**config.mk**
```make
export PLATFORM = ihp-sg13g2
export DESIGN_NAME = shift_pipe
export DESIGN_NICKNAME = d
export VERILOG_FILES = /design/src/rtl/shift_pipe.sv
export SDC_FILE = /design/constraint.sdc
export NUM_CORES = 1
export LEC_CHECK = 0
export ABC_AREA = 1
export BUFFER_PORTS_ARGS = -buffer_cell sg13g2_buf_2
export CAP_MARGIN = 20
export CELL_PAD_IN_SITES_DETAIL_PLACEMENT = 1
export CELL_PAD_IN_SITES_GLOBAL_PLACEMENT = 1
export CORE_UTILIZATION = 40
export CTS_BUF_LIST = sg13g2_buf_16
export CTS_CLUSTER_SIZE = 4
export DETAILED_ROUTE_END_ITERATION = 12
export PLACE_DENSITY_LB_ADDON = 0.15
export SYNTH_ARGS = -nofsm -noshare
export SYNTH_HDL_FRONTEND = slang
export SYNTH_SLANG_ARGS = --single-unit
```
**constraint.sdc**
```tcl
create_clock -name clk -period 1.92 [get_ports clk]
set_input_delay 0.192 -clock clk [delete_from_list [all_inputs] [get_ports clk]]
set_output_delay 0.192 -clock clk [all_outputs]
set_load 0.02 [all_outputs]
```
**src/rtl/shift_pipe.sv**
```systemverilog
// Pipelined barrel shifter (SLL/SRL/SRA/ROR) with valid/ready on both sides.
// Log-shifter levels are spread across STAGES register stages; the tag rides along unchanged.
module shift_pipe #(
  parameter int WIDTH  = 32,
  parameter int STAGES = 2,
  parameter int TAGW   = 5
) (
  input  logic             clk,
  input  logic             reset,
  input  logic             in_valid,
  output logic             in_ready,
  input  logic [1:0]       in_op,
  input  logic [WIDTH-1:0] in_a,
  input  logic [WIDTH-1:0] in_b,
  input  logic [TAGW-1:0]  in_tag,
  input  logic             flush,
  output logic             out_valid,
  input  logic             out_ready,
  output logic [WIDTH-1:0] out_result,
  output logic [TAGW-1:0]  out_tag,
  output logic             out_zero,
  output logic             busy
);

  localparam int SHW = $clog2(WIDTH);

  logic [STAGES-1:0] valid_q, valid_d;
  logic [STAGES:0]   adv_s;
  logic              in_ready_s;
  logic [1:0]        op_q   [STAGES];
  logic [1:0]        op_d   [STAGES];
  logic [SHW-1:0]    amt_q  [STAGES];
  logic [SHW-1:0]    amt_d  [STAGES];
  logic              sign_q [STAGES];
  logic              sign_d [STAGES];
  logic [WIDTH-1:0]  res_q  [STAGES];
  logic [WIDTH-1:0]  res_d  [STAGES];
  logic [TAGW-1:0]   tag_q  [STAGES];
  logic [TAGW-1:0]   tag_d  [STAGES];
  logic              zero_q, zero_d;
  logic              unused_s;

  // Only the low SHW bits of the amount source matter.
  assign unused_s = ^in_a[WIDTH-1:SHW];

  function automatic logic [WIDTH-1:0] shift_level(input logic [WIDTH-1:0] data,
                                                   input logic [1:0] op,
                                                   input logic sign, input int sh);
    logic [WIDTH-1:0] fill;
    fill = sign ? ~({WIDTH{1'b1}} >> sh) : {WIDTH{1'b0}};
    case (op)
      2'b00:   return data << sh;
      2'b01:   return data >> sh;
      2'b11:   return (data >> sh) | fill;
      2'b10:   return (data >> sh) | (data << (WIDTH - sh));
      default: return data;
    endcase
  endfunction

  // Stage k may load when it is empty or its downstream neighbour advances.
  always_comb begin
    logic a;
    a = out_ready;
    adv_s[STAGES] = out_ready;
    for (int k = STAGES - 1; k >= 0; k--) begin
      a = !valid_q[k] || a;
      adv_s[k] = a;
    end
    in_ready_s = adv_s[0] && !flush;
  end

  // Per-stage source selection, shift levels owned by the stage, and load/hold.
  always_comb begin
    logic [1:0]       s_op;
    logic [SHW-1:0]   s_amt;
    logic             s_sign;
    logic [WIDTH-1:0] s_res;
    logic [TAGW-1:0]  s_tag;
    logic             s_v;
    int               p;
    valid_d = valid_q;
    op_d    = op_q;
    amt_d   = amt_q;
    sign_d  = sign_q;
    res_d   = res_q;
    tag_d   = tag_q;
    for (int k = 0; k < STAGES; k++) begin
      p = (k > 0) ? k - 1 : 0;
      if (k == 0) begin
        s_v = in_valid && in_ready_s;
        s_op = in_op;
        s_amt = in_a[SHW-1:0];
        s_sign = in_b[WIDTH-1];
        s_res = in_b;
        s_tag = in_tag;
      end else begin
        s_v = valid_q[p];
        s_op = op_q[p];
        s_amt = amt_q[p];
        s_sign = sign_q[p];
        s_res = res_q[p];
        s_tag = tag_q[p];
      end
      for (int i = 0; i < SHW; i++) begin
        if ((((i * STAGES) / SHW) == k) && s_amt[i]) begin
          s_res = shift_level(s_res, s_op, s_sign, 1 << i);
        end else begin
          s_res = s_res;
        end
      end
      if (flush) begin
        valid_d[k] = 1'b0;
      end else if (adv_s[k]) begin
        valid_d[k] = s_v;
      end else begin
        valid_d[k] = valid_q[k];
      end
      if (adv_s[k]) begin
        op_d[k] = s_op;
        amt_d[k] = s_amt;
        sign_d[k] = s_sign;
        res_d[k] = s_res;
        tag_d[k] = s_tag;
      end else begin
        op_d[k] = op_q[k];
        amt_d[k] = amt_q[k];
        sign_d[k] = sign_q[k];
        res_d[k] = res_q[k];
        tag_d[k] = tag_q[k];
      end
    end
    zero_d = (res_d[STAGES-1] == {WIDTH{1'b0}});
  end

  // Pipeline state registers.
  always_ff @(posedge clk or posedge reset) begin
    if (reset) begin
      valid_q <= '0;
      zero_q  <= 1'b0;
      for (int k = 0; k < STAGES; k++) begin
        op_q[k]   <= 2'b00;
        amt_q[k]  <= '0;
        sign_q[k] <= 1'b0;
        res_q[k]  <= '0;
        tag_q[k]  <= '0;
      end
    end else begin
      valid_q <= valid_d;
      zero_q  <= zero_d;
      op_q    <= op_d;
      amt_q   <= amt_d;
      sign_q  <= sign_d;
      res_q   <= res_d;
      tag_q   <= tag_d;
    end
  end

  assign in_ready   = in_ready_s;
  assign out_valid  = valid_q[STAGES-1];
  assign out_result = res_q[STAGES-1];
  assign out_tag    = tag_q[STAGES-1];
  assign out_zero   = zero_q;
  assign busy       = |valid_q;

endmodule

```
== Yosys cells after proc, flatten, opt, wreduce, memory -nomap -nowiden ==
Index checks and enable logic that the tools add are counted.
W data, S select, Z words.
Operators by class
  divide/modulo/power cells: 0
  shift-type cells: 0
  $add $sub $neg: 0
  reductions and logical operators: 13
  equal/unequal tests: 6
  order comparisons: 0
  multiplexer cells: 20
  bitwise operators: 10
  $mul: 0
Operators by type and width (count)
  $pmux W32 S4: 5
  $mux W32: 11
  $or A16 B32 Y32: 2
  $or A24 B32 Y32: 2
  $or A28 B32 Y32: 2
  $or A30 B32 Y32: 2
  $or A31 B32 Y32: 2
  $logic_not A32 Y1: 1
  $eq A2 B2 Y1 const B: 4
  $eq A2 B1 Y1 const B: 2
  $logic_not A2 Y1: 2
  $mux W1: 4
  $reduce_bool A2 Y1: 2
  $logic_not A1 Y1: 3
  $logic_and A1 B1 Y1: 2
  $logic_or A1 B1 Y1: 2
  $reduce_or A2 Y1: 1
Storage, ports and cells
  latch bits: 0
  word-level logic and storage cells: 59
  memory bits (read-only): 0
  register bits after elaboration: 85
  memory bits (writable): 0
  memories: 0

== Logic depth before layout (Yosys ltp) ==
Gate-level depths: netlist of run 1.
  word-level depth: 10
  gate-level depth with buffers: 16
  depth with buffers taken out: 14

== Least setup slack after synthesis of run 1 ==
OpenSTA, ideal clock, no wires.
  path type: register to register
  from: reg op_q[2] in the netlist's numbering
  to: reg zero_q, in the netlist out_zero
  stages on the path, launching flop included: 14
  path slack: 0.659 ns
  arrival time: 1.143 ns
  cell sequence: dfrbpq_1 -> buf_16 -> nor2_2 -> buf_8 -> nor2_2 -> buf_8 -> nand3_1 -> nand2_2 -> o21ai_1 -> nand2_2 -> nor2_2 -> nand2_2 -> nor2_2 -> nor2b_2
Between the ends
  cells in the longest elaborated chain, start to end: 8
  elaborated cells on any way between the ends: 12
RTL lines
  from (decl): RTL line 30  | logic [1:0] op_q [STAGES];
  from (signal assigned): RTL line 150  | op_q <= op_d;
  $eq A2 B2 Y1 (tied with other cells): RTL line 51  | case (op)
  $pmux W32 S4: RTL line 51
  $mux W32: RTL line 105  | if ((((i * STAGES) / SHW) == k) && s_amt[i]) begin
  $or A16 B32 Y32 (on tied branches): RTL line 55, 54
  $pmux W32 S4: RTL line 51
  $mux W32 *: RTL line 105
  $mux W32 *: RTL line 118  | if (adv_s[k]) begin
  $logic_not A32 Y1 *: RTL line 132  | zero_d = (res_d[STAGES-1] == {WIDTH{1'b0}});
  net zero_d: RTL line 40  | logic zero_q, zero_d;
  to (signal assigned): RTL line 149  | zero_q <= zero_d;
  to (decl): RTL line 40
The timed path passes the listed nets; every way through them passes the cells marked *.
A chain may end at the register's enable or synchronous reset.

== Final worst setup path of run 1 ==
Same ends and word-level chain as after synthesis.

==> results of run 1 <==
==> state kept, by name (all words and copies together), names as in the netlist <==
| signal | flops |
|---|---|
| amt_q | 2 |
| sign_q | 1 |
| valid_q | 2 |
| out_zero | 1 |
| out_tag | 5 |
| out_result | 32 |
| res_q | 32 |
| tag_q | 5 |
| op_q | 2 |
==> metal layers <==
metal	vias up	part of all wire, %	wire, um	global-route usage [%]
Metal2	3218	52	16400	22.0
Metal3	74	47	15000	16.1
Metal1	3824	-	-	-
Metal4	0	1.2	391	0
Metal5	-	0	0	0
==> path summary, 6_finish.rpt <==
check | start | to | slack [ns] | cells past startpoint
worst min register to register | out_tag[0] | out_tag[0] | 0.29 | 2
worst max register to register | op_q[2] | out_zero | 0.19 | 12
worst max-delay path | op_q[2] | out_zero | 0.19 | 12
max in group asynchronous | reset | tag_q[7] | 1.10 | 4
min in group asynchronous | reset | res_q[50] | 0.41 | 2
worst min-delay path | flush | valid_q[1] | 0.11 | 2
==> cells by family after synthesis <==
logic type	count (synthesis)	synth area share [%]
AOI/OAI and AO/OA	159	11.9
xor gates and xnor gates	1	0.112
buffers and inverters	188	12.6
DFF	82	31.1
and+or+nand+nor	700	44.3
==> worst max-delay path: stages, from the launching register on <==
cell,delay [ns]
dfrbpq_1,0.31
nor2_2,0.24
buf_2,0.18
nor2_2,0.09
buf_2,0.14
nand3_1,0.06
nand2_1,0.12
o21ai_1,0.09
nand2_1,0.09
nor2_2,0.07
nand2_2,0.07
nor2_2,0.06
nor2b_2,0.09
==> power by group through the flow <==
stage	Sequential, mW	Combinational, mW	Clock, mW
after floorplan	2.65	0.860	0
after CTS	2.70	1.15	1.91
after global routing	2.72	1.28	1.98
after global placement	2.72	1.13	0
after detailed placement	2.72	1.15	0
final	2.70	1.14	1.88
==> layout make-up <==
| cell class | count | area (um2) |
|---|---|---|
| flip-flops and latches | 82 | 4020 |
| clock buffers | 17 | 771 |
| clock inverters | 14 | 76.2 |
| inverters | 81 | 484 |
| fillers | 2480 | 17500 |
| multi-input cells | 860 | 7270 |
| repair buffers | 205 | 1720 |
==> Yosys cell counts (2+ instances only) <==
| cell | n | area (um2) |
|---|---|---|
| nand3_1 | 80 | 726 |
| nor2b_2 | 9 | 114 |
| nand3b_1 | 3 | 38.1 |
| nor3_1 | 4 | 36.3 |
| buf_16 | 2 | 90.7 |
| nand2_1 | 316 | 2290 |
| inv_2 | 5 | 36.3 |
| nand2_2 | 36 | 392 |
| nor2b_1 | 16 | 145 |
| a21oi_1 | 78 | 708 |
| buf_2 | 24 | 218 |
| a21o_1 | 6 | 76.2 |
| dfrbpq_1 | 82 | 4020 |
| and2_1 | 7 | 63.5 |
| buf_8 | 8 | 189 |
| a21oi_2 | 8 | 116 |
| nand2b_1 | 62 | 562 |
| inv_1 | 74 | 403 |
| nor2_1 | 133 | 965 |
| buf_1 | 57 | 414 |
| nand2b_2 | 2 | 29.0 |
| buf_4 | 16 | 232 |
| a22oi_1 | 18 | 195 |
| nor2_2 | 31 | 337 |
| o21ai_1 | 49 | 445 |
==> impl_metrics.csv, run 1 <==
group,metric,value,unit
outcome,status,"complete, but fails checks",
outcome,violations,"fanout limit",
route,dr.pass1.iters,4,
floorplanning,die_h,215,um
synthesis,syn_area,12900,um2
pwr,p_sw,1.42,mW
pwr,p_leak,1040,nW
timing,drv_slew,0,
timing,period_share,90.1,%
synthesis,ys.flop_type,"dfrbpq_1",
floorplanning,fp.dieW,215,um
global_route,antenna_found_initial,0,
worst_setup_path,setup.worst_path.class,"flop to flop",
floorplanning,pin_count,117,
clock_tree,h-tree-depth,4,
route,wl,31800,um
worst_setup_path,endpoint_kind,"flop",
timing,rsz0062_at_grt,"false",
clock_tree,cts_root_buf,"buf_16",
timing,skew,0.0139,ns
place,gp_congestion,0.500,
clock_tree,cts_resized,0,
clock_tree,holdBufCountCts,0,
synthesis,synth.yosys.seq_area_share,31.1,%
clock_tree,cts_tree,"done",
global_route,grt_pass1_vias,7738,
clock_tree,path_clk_slew,0.02,ns
route,drt-initial-drc-count,198,
cells_and_area,fin_area,14300,um2
global_route,grtUsageTotal,9.39,%
place,placed_area,13500,um2
floorplanning,num_rows,47,
global_route,grt_max_degree,17,
cells_and_area,diodes,0,
floorplanning,core-area,31800,um2
synthesis,postSynthCellCount,1130,
synthesis,syn_avg_cell_area,11.4,um2
pwr,p_comb_share,19.9,%
cells_and_area,finalNetCount,1323,
route,viasPerCell,5.65,
place,pre_cts_slack,0.208,ns
clock_tree,clock_sinks,82,
floorplanning,initial_core_util,40.6,%
pwr,sw_frac_of_total,24.8,%
worst_setup_path,critPathRequiredTime,2.01,ns
clock_tree,cts_buffers,17,
timing,relSlewSlack,87.1,%
timing,setup_viol_count_final,0,
timing,fmax,578,MHz
pwr,p_seq_share,47.2,%
global_route,grt_overflow,0,
timing,layout_setup_ws,0.189,ns
synthesis,synthesis.nets,1206,
synthesis,ys_types,29,
pwr,power,5.72,mW
cells_and_area,area_growth,11.1,%
timing,timing_hold_violations_final,0,
synthesis,ys_ff_latch,82,
cells_and_area,fin_util,45.1,%
cells_and_area,final_cell_mix,"316 x nand2_1, 133 x nor2_1, 103 x buf_2, 99 x buf_1, 88 x inv_1",
cells_and_area,drive_above_1_share,17.2,%
global_route,grt_pass1_wl,50000,um
clock_tree,cts_setup_buffers,0,
place,dp_cells,1228,
timing,holdWs,0.107,ns
worst_setup_path,startpoint_type,"flop",
clock_tree,clk_latency,0.22,ns
route,ant_nets,0,
place,port_buffers,89,
floorplanning,die-area,46100,um2
route,dr_total_vias,7116,
clock_tree,clk_path_buf_depth,2,
timing,max_slew.worst_pin.slew,0.323,ns
worst_setup_path,cp_data_arrival_time,1.82,ns
cells_and_area,final_common_cell,"nand2_1",
run,maxCapViolCount,0,
timing,tns,0,ns
place,place_hpwl,26500,um
pwr,p_clk_share,32.9,%
pwr,power_density,399,nW/um2
synthesis,yosysWarnings,1,
timing,drv_fanout,1,
pwr,internal-power,4.30,mW
pwr,ir_worst_vdd,26000,uV
min_path,hold_path_class,"primary input to flop",
cells_and_area,stdcell_count,1259,
floorplanning,tap-cell-count,0,
route,wl_per_cell,25.2,um
route,remaining_drc_errors,0,
worst_setup_path,critPathMaxFanout,8,
timing,fin_crit,1.73,ns
(Power assumes the default switching activity.)
==> run 2: changes to the inputs <==
--- a/config.mk
+++ b/config.mk
@@ -15,6 +15,7 @@
 export CTS_CLUSTER_SIZE = 4
 export DETAILED_ROUTE_END_ITERATION = 12
 export PLACE_DENSITY_LB_ADDON = 0.15
+export SETUP_SLACK_MARGIN = 0.3
 export SYNTH_ARGS = -nofsm -noshare
 export SYNTH_HDL_FRONTEND = slang
 export SYNTH_SLANG_ARGS = --single-unit
==> run 2 against run 1 <==
Against the previous run:
- the run still ends with fanout limit unresolved
- core utilization grew 0.47 points
- clock skew up 0.0065 ns
- clock power about the same
- first-iteration DRC count increased by 14%
- worst setup slack improved by 0.24 ns
- sequential share of layout area fell by 0.25 points
- register-to-register slack improved by 0.24 ns
- non-clock buffer count increased by 11
- flip-flop and latch count unchanged
- combinational power barely moved
- sequential power is essentially flat
- largest power group unchanged
- via count decreased by 0.31%
==> impl_metrics.csv, run 2 (synthesis gave the netlist of run 1 again) <==
group,metric,value,unit
min_path,holdPathEnd,"valid_q[0]",
worst_setup_path,startpoint_type,"flop",
global_route,grt_pass1_wl,51200,um
clock_tree,clk_latency,0.22,ns
timing,fmax,671,MHz
clock_tree,path_clk_slew,0.03,ns
pwr,power_density,396,nW/um2
timing,drv_fanout,1,
timing,tns,0,ns
floorplanning,num_rows,47,
route,wl_metal3,15100,um
timing,rsz0062_at_grt,"true",
cells_and_area,drive_above_1_share,18.3,%
worst_setup_path,endpoint_kind,"flop",
worst_setup_path,crit_chain,"nor2_2 -> buf_2 -> buf_8 -> nor2b_2 -> nor2_2 -> nand2_2 -> nand3b_1 -> nand2_2 -> o21ai_1 -> nand2_1 -> nor2_2 -> nand2_2 -> nor2_2 -> nor2b_2",
place,pre_cts_slack,0.251,ns
worst_setup_path,critPathRequiredTime,2.02,ns
route,ant_nets,0,
worst_setup_path,crit_slowest_cell,"dfrbpq_2",
min_path,hp-start,"flush",
worst_setup_path,cp-startpoint,"op_q[3]",
cells_and_area,final_cell_mix,"314 x nand2_1, 133 x nor2_1, 106 x buf_2, 102 x buf_1, 86 x inv_1",
route,wl_per_cell,25.4,um
place,port_buffers,89,
floorplanning,fp.dieW,215,um
worst_setup_path,slowest_delay,0.21,ns
timing,drv_slew,0,
clock_tree,h-tree-depth,4,
pwr,power,5.74,mW
floorplanning,die-area,46100,um2
worst_setup_path,r2r_start,"op_q[3]",
worst_setup_path,setup.worst_path.class,"flop to flop",
floorplanning,die_h,215,um
clock_tree,holdBufCountCts,0,
worst_setup_path,cpLargestDelayFamily,"simple AND/OR/NAND/NOR gates",
global_route,grt_overflow,0,
timing,max_slew.worst_pin.slew,0.291,ns
cells_and_area,finalNetCount,1334,
timing,timing_hold_violations_final,0,
timing,fin_crit,1.49,ns
min_path,hold_path_class,"primary input to flop",
pwr,p_leak,1020,nW
route,dr_total_vias,7094,
pwr,ir_worst_vdd,8780,uV
floorplanning,tap-cell-count,0,
global_route,grt_pass1_vias,7772,
place,place_hpwl,26900,um
run,maxCapViolCount,0,
worst_setup_path,reg2reg_slack,0.43,ns
route,viasPerCell,5.59,
place,gp_congestion,0.499,
worst_setup_path,worstReg2RegEnd,"out_zero",
cells_and_area,area_growth,12.2,%
route,dr.pass1.iters,5,
outcome,status,"complete, but fails checks",
clock_tree,cts_root_buf,"buf_16",
timing,holdWs,0.110,ns
route,wl_metal4,289,um
outcome,violations,"fanout limit",
floorplanning,pin_count,117,
floorplanning,core-area,31800,um2
worst_setup_path,critPathMaxFanout,7,
timing,skew,0.0204,ns
route,drt-metal2-wl,16800,um
global_route,grtUsageTotal,9.57,%
global_route,grt_max_degree,17,
timing,setup_viol_count_final,0,
clock_tree,cts_buffers,17,
route,remaining_drc_errors,0,
floorplanning,initial_core_util,40.6,%
worst_setup_path,ff2ff_path_depth,14,
clock_tree,clk_path_buf_depth,2,
worst_setup_path,crit_path_frequent_cell,"nor2_2",
global_route,antenna_found_initial,0,
worst_setup_path,path_buf_inv,2,
worst_setup_path,cp_data_arrival_time,1.59,ns
cells_and_area,diodes,0,
timing,relSlewSlack,88.4,%
cells_and_area,final_common_cell,"nand2_1",
clock_tree,cts_tree,"done",
clock_tree,clock_sinks,82,
timing,period_share,77.6,%
min_path,hold_path_depth,2,
timing,layout_setup_ws,0.430,ns
route,drt-initial-drc-count,225,
route,wl,32200,um
-- run 2: cell types whose count changed in the layout (fill, tap and decap cells not counted), sizes merged --
cell,previous run,this run
buf,222,233
-- run 2: area by class of cell --
class                   count  area, um2
clock buffers              17        771
multi-input cells         860       7280
inverters                  81        488
fillers                  2494      17300
repair buffers            216       1850
clock inverters            14       76.2
flip-flops and latches     82       4020
-- run 2: how the worst max path moves through the flow --
| stage | to | slack, ns | cells after the start |
|---|---|---|---|
| after global routing | out_zero | 0.28 | 14 |
| after global placement | out_zero | 0.26 | 14 |
| after floorplan | out_zero | 0.66 | 13 |
| after detailed placement | out_zero | 0.25 | 14 |
| after CTS | out_zero | 0.32 | 14 |
| final | out_zero | 0.43 | 14 |
-- run 2: repair_timing --
item | 4_1_cts | 5_1_grt
pin swaps | 0 | 7
setup endpoints to repair | 1 | 1
gates resized for setup | 2 | 18
setup buffers | 0 | 12
-- run 2: report_power, final --
part	switching [mW]	internal [mW]	total, mW
clock	0.587	1.30	1.89
combinational	0.713	0.451	1.16
sequential	0.129	2.57	2.70
-- run 2: routing by layer --
layer	GRT usage (%)	share of wire [%]
Metal5	0	0
Metal4	0.0288	0.90
Metal3	16.3	47
Metal2	22.5	52
-- run 2: stage by stage --
stage | cell area, um2 | utilization, % | std cells
6_report | 14500 | 45.6 | 1270
5_1_grt | 14500 | 45.6 | 1270
4_1_cts | 14300 | 45.1 | 1258
3_5_place_dp | 13500 | 42.4 | 1227
3_3_place_gp | 13500 | 42.4 | 1227
2_1_floorplan | 12900 | - | 1130
==> run 3: changes to the inputs <==
==> constraint.sdc (replaced) <==
create_clock -name clk -period 1.3 [get_ports clk]
set_input_delay 0.13 -clock clk [delete_from_list [all_inputs] [get_ports clk]]
set_output_delay 0.13 -clock clk [all_outputs]
set_load 0.02 [all_outputs]
==> run 3 against run 2 <==
Against the previous run:
- critical path type unchanged
- die area unchanged
- final area increased by 26%
- worst setup slack worse by 0.54 ns
- cell count rose by 13%
- routed wire length increased by 15%
- largest power group unchanged
- largest cell class unchanged
- the run ends with fanout limit, setup timing unresolved
- critical path depth stayed put
- global-route usage up 0.93 points
- register-to-register slack worse by 0.54 ns
- flip-flop and latch count unchanged
- power rose by 59%
- hold slack worse by 0.059 ns
- non-clock buffer count is 171 higher
==> impl_metrics.csv, run 3 (synthesis gave the netlist of run 1 again) <==
group,metric,value,unit
floorplanning,pin_count,117,
global_route,antenna_found_initial,0,
pwr,power,9.15,mW
cells_and_area,fillers,2339,
route,drt-metal2-wl,20200,um
clock_tree,cts_tree,"done",
floorplanning,core-area,31800,um2
cells_and_area,diodes,0,
worst_setup_path,setup.worst_path.class,"flop to flop",
place,pre_cts_slack,-0.139,ns
place,gp_congestion,0.497,
route,wl_per_cell,25.8,um
timing,relSlewSlack,91.0,%
timing,layout_setup_ws,-0.106,ns
min_path,hold_path_class,"primary input to flop",
clock_tree,cts_buffers,17,
worst_setup_path,worstReg2RegEnd,"out_zero",
cells_and_area,area_growth,41.8,%
place,dp_cells,1338,
pwr,ir_worst_vdd,21900,uV
global_route,grt_overflow,0,
route,dr_total_vias,7984,
route,wl,37200,um
route,ant_nets,0,
route,remaining_drc_errors,0,
floorplanning,fp.dieW,215,um
route,viasPerCell,5.54,
clock_tree,h-tree-depth,4,
cells_and_area,finalNetCount,1505,
min_path,hp-start,"flush",
timing,max_slew.worst_pin.slew,0.226,ns
floorplanning,num_rows,47,
min_path,holdPathEnd,"valid_q[0]",
clock_tree,holdBufCountCts,0,
floorplanning,tap-cell-count,0,
timing,timing_hold_violations_final,0,
floorplanning,initial_core_util,40.6,%
clock_tree,clock_sinks,82,
timing,rsz0062_at_grt,"true",
route,dr.pass1.iters,5,
timing,drv_slew,0,
run,maxCapViolCount,0,
outcome,status,"complete, but fails checks",
worst_setup_path,endpoint_kind,"flop",
place,place_hpwl,28100,um
timing,skew,0.00891,ns
worst_setup_path,ff2ff_path_depth,14,
timing,setup_viol_count_final,4,
clock_tree,path_clk_slew,0.03,ns
place,port_buffers,89,
timing,drv_fanout,1,
global_route,grt_pass1_vias,8311,
timing,fmax,711,MHz
route,wl_metal3,16000,um
cells_and_area,final_cell_mix,"211 x nand2_1, 175 x buf_1, 141 x nand2_2, 130 x buf_2, 96 x nor2_1",
worst_setup_path,cp_data_arrival_time,1.50,ns
clock_tree,clk_latency,0.22,ns
global_route,grt_max_degree,17,
clock_tree,cts_root_buf,"buf_16",
worst_setup_path,critPathMaxFanout,7,
outcome,violations,"fanout limit, setup timing",
cells_and_area,stdcell_count,1441,
cells_and_area,final_common_cell,"nand2_1",
worst_setup_path,startpoint_type,"flop",
pwr,p_leak,839,nW
global_route,grt_pass1_wl,56200,um
timing,fin_crit,1.41,ns
worst_setup_path,reg2reg_slack,-0.11,ns
cells_and_area,drive_above_1_share,38.4,%
route,drt-initial-drc-count,391,
route,wl_metal4,931,um
global_route,grtUsageTotal,10.5,%
clock_tree,clk_path_buf_depth,2,
timing,period_share,108,%
floorplanning,die_h,215,um
worst_setup_path,r2r_start,"op_q[2]",
min_path,hold_path_depth,2,
pwr,power_density,499,nW/um2
floorplanning,die-area,46100,um2
worst_setup_path,critPathRequiredTime,1.39,ns
-- run 3: changes by cell type in the layout (fill, tap and decap cells not counted), moves of 48 or more --
| cell | before | now |
|---|---|---|
| a21oi_1 | 78 | 26 |
| buf_1 | 102 | 175 |
| nand2_1 | 314 | 211 |
| buf_8 | 4 | 52 |
| nand2_2 | 38 | 141 |
| a21oi_2 | 8 | 60 |
-- run 3: layout make-up --
type | instances | area (um2) | share of cell area, %
Clock buffer | 17 | 771 | 4.21
Multi-Input combinational cell | 860 | 8150 | 44.5
Inverter | 81 | 575 | 3.14
Timing Repair Buffer | 387 | 4730 | 25.8
Clock inverter | 14 | 76.2 | 0.416
Sequential cell | 82 | 4020 | 22.0
-- run 3: critical path, cell delays in order (launching register included) --
cell	delay, ns
dfrbpq_2	0.20
buf_8	0.09
inv_16	0.02
nand2_2	0.09
buf_8	0.12
nand2_2	0.03
nand3_1	0.12
nand3_1	0.08
nand2_2	0.07
o21ai_1	0.06
nand2_1	0.09
nor2_2	0.08
nand2_2	0.06
nor2_2	0.05
nor2b_2	0.10
-- run 3: power breakdown --
part / internal [mW] / switching, mW
Sequential: 3.79 / 0.208
Combinational: 1.06 / 1.29
Clock: 1.92 / 0.884
-- run 3: worst max-delay path by stage --
stage / slack (ns) / to / cells after the start / start
final: -0.11 / out_zero / 14 / op_q[2]
after global routing: -0.23 / out_zero / 14 / op_q[2]
after CTS: -0.10 / out_zero / 15 / op_q[2]
after detailed placement: -0.14 / res_q[63] / 13 / in_op[1]
after global placement: -0.11 / out_zero / 14 / op_q[2]
after floorplan: 0.07 / out_zero / 13 / op_q[2]
-- run 3: per-layer routing --
layer   track usage [%]  up-vias  part of all wire, %
Metal5                0        -                    0
Metal4            0.211        0                  2.5
Metal3             16.8      118                   43
Metal2             25.9     3673                   54
Metal1                -     4193                    -
-- run 3: through the flow --
stage | TNS, ns | cell area (um2) | util, % | hold slack, ns
2_1_floorplan | 0 | 13400 | - | 0.183
3_3_place_gp | -1.26 | 15000 | 47.0 | 0.267
3_5_place_dp | -2.14 | 15000 | 47.0 | 0.267
4_1_cts | -0.278 | 17500 | 54.9 | 0.0241
5_1_grt | -0.668 | 18300 | 57.6 | 0.0175
6_report | -0.306 | 18300 | 57.6 | 0.0511
-- run 3: timing repair --
action,in CTS,in global routing
pin swaps,81,68
gates resized for setup,201,123
setup buffers,43,29
setup endpoints to repair,81,81
